===== config.mk =====
export PLATFORM = ihp-sg13g2
export DESIGN_NAME = lc3_memaccess_ctrl_flat
export DESIGN_NICKNAME = d
export VERILOG_FILES = /design/src/rtl/lc3_memaccess_ctrl_pkg.sv /design/src/rtl/lc3_memaccess_ctrl_if.sv /design/src/rtl/lc3_mem_wait_timer.sv /design/src/rtl/lc3_memaccess_ctrl.sv /design/src/flat_wrapper.sv
export SDC_FILE = /design/constraint.sdc
export NUM_CORES = 1
export LEC_CHECK = 0
export BUFFER_PORTS_ARGS = -buffer_cell sg13g2_buf_4
export CAP_MARGIN = 25
export CORE_MARGIN = 24
export CORE_UTILIZATION = 41
export CTS_CLUSTER_DIAMETER = 80
export DETAILED_ROUTE_END_ITERATION = 6
export GPL_TIMING_DRIVEN = 0
export PLACE_DENSITY_LB_ADDON = 0.25
export SYNTH_ARGS = -nofsm -noshare
export SYNTH_HDL_FRONTEND = slang
export SYNTH_HIERARCHICAL = 1
export SYNTH_SLANG_ARGS = --single-unit

===== constraint.sdc =====
create_clock -name clock -period 3.7 [get_ports clock]
set_clock_uncertainty 0.2 [all_clocks]
set_input_delay 0.185 -clock clock [delete_from_list [all_inputs] [get_ports clock]]
set_output_delay 0.185 -clock clock [all_outputs]
set_load 0.03 [all_outputs]

===== src/rtl/lc3_memaccess_ctrl_pkg.sv =====
// lc3_memaccess_ctrl_pkg
// Shared types for the LC3 memory-access controller: the request opcode
// (mem_op_e) and the externally visible access phase (mem_state_e). The
// encodings are fixed because requester agents and scoreboards decode them.
package lc3_memaccess_ctrl_pkg;

  typedef enum logic [1:0] {
    OP_LD  = 2'd0,
    OP_LDI = 2'd1,
    OP_ST  = 2'd2,
    OP_STI = 2'd3
  } mem_op_e;

  typedef enum logic [1:0] {
    MS_READ     = 2'd0,
    MS_INDIRECT = 2'd1,
    MS_WRITE    = 2'd2,
    MS_IDLE     = 2'd3
  } mem_state_e;

  // First data-memory phase issued for an accepted request.
  function automatic mem_state_e first_phase(input mem_op_e op);
    case (op)
      OP_LD:   first_phase = MS_READ;
      OP_ST:   first_phase = MS_WRITE;
      default: first_phase = MS_INDIRECT;
    endcase
  endfunction

endpackage


===== src/rtl/lc3_memaccess_ctrl_if.sv =====
// lc3_memaccess_ctrl_if
// Request/response and data-memory bus of the LC3 memory-access stage.
//   slave  : the controller (accepts requests, drives the data memory)
//   master : the environment (issues requests, answers as the memory)
// Signals:
//   req_valid/req_ready/req_op/req_addr/req_wdata  request handshake
//   DMem_en/DMem_rd/DMem_addr/DMem_din              memory access strobe
//   DMem_dout/DMem_ready                            memory answer
//   mem_state/memout/rsp_valid/rsp_err              status and response
interface lc3_memaccess_ctrl_if #(
  parameter int ADDR_W = 16,
  parameter int DATA_W = 16
);
  import lc3_memaccess_ctrl_pkg::*;

  logic              req_valid;
  logic              req_ready;
  mem_op_e           req_op;
  logic [ADDR_W-1:0] req_addr;
  logic [DATA_W-1:0] req_wdata;

  logic              DMem_en;
  logic              DMem_rd;
  logic [ADDR_W-1:0] DMem_addr;
  logic [DATA_W-1:0] DMem_din;
  logic [DATA_W-1:0] DMem_dout;
  logic              DMem_ready;

  mem_state_e        mem_state;
  logic [DATA_W-1:0] memout;
  logic              rsp_valid;
  logic              rsp_err;

  modport slave (
    input  req_valid, req_op, req_addr, req_wdata, DMem_dout, DMem_ready,
    output req_ready, DMem_en, DMem_rd, DMem_addr, DMem_din,
           mem_state, memout, rsp_valid, rsp_err
  );

  modport master (
    output req_valid, req_op, req_addr, req_wdata, DMem_dout, DMem_ready,
    input  req_ready, DMem_en, DMem_rd, DMem_addr, DMem_din,
           mem_state, memout, rsp_valid, rsp_err
  );

endinterface


===== src/rtl/lc3_mem_wait_timer.sv =====
// lc3_mem_wait_timer
// Counts wait cycles of one data-memory phase and flags the last allowed one.
// Ports:
//   clock, reset (async, active-low)
//   clear  : controller idle, counter held at zero
//   tick   : a phase is in progress this cycle
//   ready  : memory completes the phase this cycle
//   expire : this is cycle WAIT_MAX of the phase (the last one allowed)
// WAIT_MAX = 0 disables the timeout: expire is tied low.
module lc3_mem_wait_timer #(
  parameter int WAIT_MAX = 15
) (
  input  logic clock,
  input  logic reset,
  input  logic clear,
  input  logic tick,
  input  logic ready,
  output logic expire
);

  if (WAIT_MAX == 0) begin : g_off
    logic unused_in;
    assign unused_in = clear ^ tick ^ ready ^ clock ^ reset;
    assign expire    = 1'b0;
  end else begin : g_on
    localparam int CW = $clog2(WAIT_MAX + 1);
    logic [CW-1:0] cnt_q;

    // A completed phase restarts the count for the phase that follows it;
    // the count parks at WAIT_MAX so it can never wrap.
    always_ff @(posedge clock or negedge reset) begin
      if (!reset) begin
        cnt_q <= '0;
      end else if (clear || (tick && ready)) begin
        cnt_q <= '0;
      end else if (tick && (cnt_q != CW'(WAIT_MAX))) begin
        cnt_q <= cnt_q + CW'(1);
      end
    end

    assign expire = (cnt_q == CW'(WAIT_MAX));
  end

endmodule


===== src/rtl/lc3_memaccess_ctrl.sv =====
// lc3_memaccess_ctrl
// LC3 memory-access stage controller. Accepts one LD/LDI/ST/STI request at a
// time and sequences the indirect-pointer fetch and the data read/write
// against a data memory that may stall with DMem_ready low. A phase that
// sees no DMem_ready within WAIT_MAX+1 cycles aborts the whole request with
// rsp_err. All outputs come from registers.
// Ports:
//   clock, reset (async, active-low)
//   bus (lc3_memaccess_ctrl_if.slave): request handshake, data-memory bus,
//       mem_state, memout (last load data, held), rsp_valid/rsp_err pulse
module lc3_memaccess_ctrl
  import lc3_memaccess_ctrl_pkg::*;
#(
  parameter int ADDR_W   = 16,
  parameter int DATA_W   = 16,
  parameter int WAIT_MAX = 15
) (
  input  logic                 clock,
  input  logic                 reset,
  lc3_memaccess_ctrl_if.slave  bus
);

  mem_state_e        state_q, state_d;
  mem_op_e           op_q;
  logic [DATA_W-1:0] wdata_q;
  // Access address; after an indirect fetch it holds the pointer.
  logic [ADDR_W-1:0] addr_q;
  logic [DATA_W-1:0] din_q;
  logic [DATA_W-1:0] memout_q;
  logic              rsp_valid_q;
  logic              rsp_err_q;

  logic idle, accept, phase_ok, phase_abort, expire;

  assign idle        = (state_q == MS_IDLE);
  assign accept      = idle && bus.req_valid;
  assign phase_ok    = !idle && bus.DMem_ready;
  // Ready in the last allowed cycle wins over the timeout.
  assign phase_abort = !idle && !bus.DMem_ready && expire;

  lc3_mem_wait_timer #(.WAIT_MAX(WAIT_MAX)) u_timer (
    .clock  (clock),
    .reset  (reset),
    .clear  (idle),
    .tick   (!idle),
    .ready  (bus.DMem_ready),
    .expire (expire)
  );

  // State register
  always_ff @(posedge clock or negedge reset) begin
    if (!reset) state_q <= MS_IDLE;
    else        state_q <= state_d;
  end

  // Next-state logic
  always_comb begin
    state_d = state_q;
    case (state_q)
      MS_IDLE: begin
        if (bus.req_valid) state_d = first_phase(bus.req_op);
      end
      MS_INDIRECT: begin
        if (bus.DMem_ready)  state_d = (op_q == OP_LDI) ? MS_READ : MS_WRITE;
        else if (expire)     state_d = MS_IDLE;
      end
      default: begin
        if (bus.DMem_ready || expire) state_d = MS_IDLE;
      end
    endcase
  end

  // Output decode of the current phase
  always_comb begin
    bus.req_ready = idle;
    bus.DMem_en   = !idle;
    bus.DMem_rd   = (state_q != MS_WRITE);
  end

  // Latched request, pointer, write data, load data and response pulse
  always_ff @(posedge clock or negedge reset) begin
    if (!reset) begin
      op_q        <= OP_LD;
      wdata_q     <= '0;
      addr_q      <= '0;
      din_q       <= '0;
      memout_q    <= '0;
      rsp_valid_q <= 1'b0;
      rsp_err_q   <= 1'b0;
    end else begin
      rsp_valid_q <= 1'b0;
      rsp_err_q   <= 1'b0;
      if (accept) begin
        op_q    <= bus.req_op;
        wdata_q <= bus.req_wdata;
        addr_q  <= bus.req_addr;
        // DMem_din only changes when a write phase is about to start.
        if (bus.req_op == OP_ST) din_q <= bus.req_wdata;
      end
      if (phase_ok) begin
        case (state_q)
          MS_INDIRECT: begin
            addr_q <= bus.DMem_dout[ADDR_W-1:0];
            if (op_q == OP_STI) din_q <= wdata_q;
          end
          MS_READ: begin
            memout_q    <= bus.DMem_dout;
            rsp_valid_q <= 1'b1;
          end
          default: rsp_valid_q <= 1'b1;
        endcase
      end
      if (phase_abort) begin
        rsp_valid_q <= 1'b1;
        rsp_err_q   <= 1'b1;
      end
    end
  end

  assign bus.mem_state = state_q;
  assign bus.DMem_addr = addr_q;
  assign bus.DMem_din  = din_q;
  assign bus.memout    = memout_q;
  assign bus.rsp_valid = rsp_valid_q;
  assign bus.rsp_err   = rsp_err_q;

endmodule


===== src/flat_wrapper.sv =====
// flat-port wrapper written by rule: the top's interface ports become plain ports
module lc3_memaccess_ctrl_flat import lc3_memaccess_ctrl_pkg::*;
#(
  parameter int ADDR_W   = 16,
  parameter int DATA_W   = 16,
  parameter int WAIT_MAX = 15
)
  (clock, reset, bus_req_valid, bus_req_op, bus_req_addr, bus_req_wdata, bus_DMem_dout, bus_DMem_ready, bus_req_ready, bus_DMem_en, bus_DMem_rd, bus_DMem_addr, bus_DMem_din, bus_mem_state, bus_memout, bus_rsp_valid, bus_rsp_err);
  lc3_memaccess_ctrl_if #(.ADDR_W(ADDR_W), .DATA_W(DATA_W)) bus_i ();
  input  logic clock;
  input  logic reset;
  input wire logic [$bits(bus_i.req_valid)-1:0] bus_req_valid;
  input wire logic [$bits(bus_i.req_op)-1:0] bus_req_op;
  input wire logic [$bits(bus_i.req_addr)-1:0] bus_req_addr;
  input wire logic [$bits(bus_i.req_wdata)-1:0] bus_req_wdata;
  input wire logic [$bits(bus_i.DMem_dout)-1:0] bus_DMem_dout;
  input wire logic [$bits(bus_i.DMem_ready)-1:0] bus_DMem_ready;
  output wire logic [$bits(bus_i.req_ready)-1:0] bus_req_ready;
  output wire logic [$bits(bus_i.DMem_en)-1:0] bus_DMem_en;
  output wire logic [$bits(bus_i.DMem_rd)-1:0] bus_DMem_rd;
  output wire logic [$bits(bus_i.DMem_addr)-1:0] bus_DMem_addr;
  output wire logic [$bits(bus_i.DMem_din)-1:0] bus_DMem_din;
  output wire logic [$bits(bus_i.mem_state)-1:0] bus_mem_state;
  output wire logic [$bits(bus_i.memout)-1:0] bus_memout;
  output wire logic [$bits(bus_i.rsp_valid)-1:0] bus_rsp_valid;
  output wire logic [$bits(bus_i.rsp_err)-1:0] bus_rsp_err;
  assign bus_i.req_valid = bus_req_valid;
  assign bus_i.req_op = bus_req_op;
  assign bus_i.req_addr = bus_req_addr;
  assign bus_i.req_wdata = bus_req_wdata;
  assign bus_i.DMem_dout = bus_DMem_dout;
  assign bus_i.DMem_ready = bus_DMem_ready;
  assign bus_req_ready = bus_i.req_ready;
  assign bus_DMem_en = bus_i.DMem_en;
  assign bus_DMem_rd = bus_i.DMem_rd;
  assign bus_DMem_addr = bus_i.DMem_addr;
  assign bus_DMem_din = bus_i.DMem_din;
  assign bus_mem_state = bus_i.mem_state;
  assign bus_memout = bus_i.memout;
  assign bus_rsp_valid = bus_i.rsp_valid;
  assign bus_rsp_err = bus_i.rsp_err;
  lc3_memaccess_ctrl #(.ADDR_W(ADDR_W), .DATA_W(DATA_W), .WAIT_MAX(WAIT_MAX)) u_core (.clock(clock), .reset(reset), .bus(bus_i));
endmodule

==> summary.md <==
Summed over all layers, the global routing overflow is 0. After Yosys synthesis, XOR and XNOR cells account for 0% of the synthesized area. Cell depth of the worst hold path: 2.

Once detailed placement completed, the half-perimeter wirelength came to 10000 um. The detailed-route wire length came out at 13400 um. The run gives 0.33 ns as the clock latency on the worst-skew pair. The chip height was 169 um; the detailed-route via count was 2447.

The end point of the worst hold path is u_core/op_q[0]. The final cycle utilization of the critical path was 56.8%; the path depth of the worst reg2reg path was 7. For the post-synthesis cell count, the log shows 229. The most common cell after layout, fill and taps aside was sg13g2_buf_4.

After synthesis the netlist holds a flip-flop and latch count of 74. Across the run, the number of max-cap violations was 0. Using the TritonRoute via totals, the vias-per-cell ratio works out to 5.63. The number of max-slew violations in the final report came out at 0. The global-route wire length before repair came out at 20600 um. Tap insertion was completed with 0 tapcells.

After detailed routing, the average wire length per cell comes to 30.9 um. The run gives 4 as the number of levels in the clock H-tree. For this run, the number of standard cells in the final layout without fillers is 435. Max-fanout violation count: 1. Clock transition at the register clock pins on the worst setup and hold paths after CTS: 0.03 ns. The initial utilization of the core area, before any placement, comes to 42.2%. Traced cell by cell, the critical path runs through dlygate4sd3_1 -> buf_4 -> and3_1 -> buf_4 -> buf_1 -> buf_1 -> buf_1 -> mux2_1 -> dlygate4sd3_1.

For this block, the initial DRC count from the detailed router was 142. The width of the die is 169 um, and the total of buffers placed on input and output ports is 108. Setup repair after global routing left no endpoint under its margin. The run gives 2820 as the via count of the first global-routing pass. The tools report the type of element launching the critical path as an input port.

Row generation in the floorplan step produced 31 rows. The kind of critical path is in -> reg. In this design, the critical path's most frequently occurring cell is sg13g2_buf_1. Power consumption: 0.00363 W. The tools report the timing-limited maximum frequency as 476 MHz. The path class of the tightest hold or removal check is reg -> reg. The post-route netlist has 31.3% of its cells at a drive strength greater than 1. The number of antenna violations at the first check in global routing is 0, and the detailed-route DRC error count is 0.

The register area share after synthesis is 60.9%, and the number of hold buffers added after cts is 53. For the number of hold violations in the final report, the log shows 0. The Yosys step of the flow raised 5 warnings. The number of nets in the layout was 485; the fraction of the mapped netlist area in compound gates was 1.64%. The worst-case headroom to the max-slew limit is 89.6%, and the final weighted congestion of routability-driven global placement is 0.576. The number of top-level pins was 109. After detailed placement, the design holds a cell count of 359. Once the clock tree was built, the setup fixing pass inserted 0 buffers. The run finished, with violations left.

The worst setup path is captured at a flip-flop. The clock passes through at most 2 buffers. The checks that failed: max-fanout violations. Power spread over the standard cell area amounts to 404 mW/mm^2. After synthesis, the largest family of logic cells by area is multiplexers.

The floorplan step defined a core boundary enclosing 0.0141 mm^2. Number of sinks driven by the clock tree: 74. Mux contribution to synthesized area: 29.5%. The clock period could shrink to 2.10 ns. The synthesized area per cell is 26.0 um^2. The end of the worst register-to-register path was u_core/bus.DMem_addr[11]. After synthesis the cells add up to 0.00596 mm^2. The post-synthesis share of cell area spent on and, or, nand and nor gates is 4.29%, and the post-synth net total is 283. The run gives 4 as the number of detailed-routing iterations run before antenna repair. Of all nets on the critical path, the largest fanout is 8. For the remaining antenna violation count, the log shows 0. Synthesis instantiated 23 different standard cells from the library. The startpoint identified for the worst register-to-register timing path is u_core/bus.mem_state[1]. VDD sags by at most 6460 uV. Total of endpoints with negative setup slack in the final report: 0. Leaving out fill and tap cells, the most frequent cells in the layout are sg13g2_buf_4 (116), sg13g2_mux2_1 (97), sg13g2_dfrbpq_1 (74). The run gives 420 nW as the cell leakage power.

For the hold slack, the log shows 0.109 ns. TritonCTS built the clock tree. The worst hold path begins at u_core/op_q[0].

The die covers 0.0284 mm^2. The tools report the antenna cell count as 0. Data on the critical path arrives at its endpoint at 2.11 ns. Post-CTS repair changed the size of 0 cells.

The run gives 17 as the maximum number of pins on one net before global-route repair. The slowest stage cell on the critical path is sg13g2_dlygate4sd3_1. The setup check on the worst reg-to-reg path leaves a slack of 1.63 ns. At the pin with the least slew margin, the transition time is 0.261 ns.

Clock tree synthesis inserted a total of 17 buffers. For the total routing resource utilization after global routing, the log shows 6.61%. From synthesis to final layout, the design area changed by 50.7%. Data on the critical path is required at its endpoint by 3.71 ns.

The root buffer cell chosen for the clock tree is sg13g2_buf_4. The delay of the slowest cell on the worst path works out to 0.39 ns. Summed over all failing endpoints, the final setup total negative slack is 0 ns.
==> layout make-up <==
type	instances	area (um^2)
clock inverter	6	32.7
buffer	12	178
inverter	7	39.9
timing repair buffer	183	2590
sequential	74	3630
multi-input combinational	136	2110
fill	623	5140
clock buffer	17	392
==> critical path, delay by kind of cell <==
| family | cells | cell delay (ns) |
|---|---|---|
| buffers and inverters | 7 | 1.58 |
| muxes | 1 | 0.22 |
| and+or+nand+nor | 1 | 0.12 |
==> power breakdown <==
group          total, W  switching (W)  internal (W)
clock          0.000543       0.000212      0.000330
combinational   0.00134       0.000579      0.000764
sequential      0.00174       0.000141       0.00160
total           0.00363       0.000933       0.00270
==> synthesized netlist by cell type <==
cell type        number  area, um^2
sg13g2_a22oi_1        2        21.7
sg13g2_a21oi_1        4        36.3
sg13g2_buf_1          3        21.8
sg13g2_o21ai_1        3        27.2
sg13g2_and2_1         1        9.07
sg13g2_a21o_1         1        12.7
sg13g2_nor2b_1        1        9.07
sg13g2_nand4_1        2        21.8
sg13g2_nor2_1         6        43.5
sg13g2_inv_1          6        32.7
sg13g2_nor3_1         5        45.4
sg13g2_buf_2          1        9.07
sg13g2_buf_4          7         102
sg13g2_nand3_1        3        27.2
sg13g2_dfrbpq_1      74        3630
sg13g2_and4_1         1        14.5
sg13g2_nor2_2         1        10.9
sg13g2_inv_2          1        7.26
sg13g2_nand2_1        6        43.5
sg13g2_and3_1         1        12.7
sg13g2_nand2b_1       2        18.1
sg13g2_buf_16         1        45.4
sg13g2_mux2_1        97        1760
==> worst max-delay path by stage <==
stage,cells past startpoint,endpoint,start,slack (ns)
2_1_floorplan,6,u_core/bus.DMem_din[10],u_core/bus.mem_state[0],2.36
3_3_place_gp,6,u_core/wdata_q[11],u_core/bus.mem_state[0],2.31
3_5_place_dp,9,u_core/wdata_q[8],u_core/bus.mem_state[0],1.70
4_1_cts,9,u_core/bus.DMem_addr[11],bus_DMem_ready,1.62
5_1_grt,9,u_core/bus.DMem_addr[11],u_core/bus.mem_state[0],1.52
6_report,9,u_core/bus.DMem_addr[11],bus_DMem_ready,1.60
==> stage by stage <==
| stage | utilization (%) | setup slack, ns | instance area (um^2) |
|---|---|---|---|
| final | 63.6 | 1.60 | 8970 |
| after global routing | 63.6 | 1.52 | 8970 |
| after CTS | 63.6 | 1.62 | 8970 |
| after detailed placement | 54.4 | 1.70 | 7680 |
| after global placement | 53.3 | 2.31 | 7520 |
| after floorplan | - | 2.36 | 5960 |
==> layer usage <==
metal / track usage [%] / wire (um) / vias up
Metal5: 0 / 0 / -
Metal4: 0 / 71 / 0
Metal2: 15.6 / 6850 / 1152
Metal3: 11.3 / 6500 / 15
Metal1: - / - / 1280
==> cells by family after synthesis <==
logic type             after synthesis
and+or+nand+nor                     29
buffers and inverters               19
AOI/OAI and AO/OA                   10
muxes                               97
DFF                                 74
==> sequential cells by signal, summed over array words and instances (netlist names) <==
signal                     flops
u_core/bus.mem_state           2
u_core/u_timer/g_on.cnt_q      4
u_core/bus.rsp_valid           1
u_core/op_q                    2
u_core/bus.rsp_err             1
u_core/wdata_q                16
u_core/bus.DMem_din           16
u_core/bus.memout             16
u_core/bus.DMem_addr          16
(Power assumes the default switching activity.)
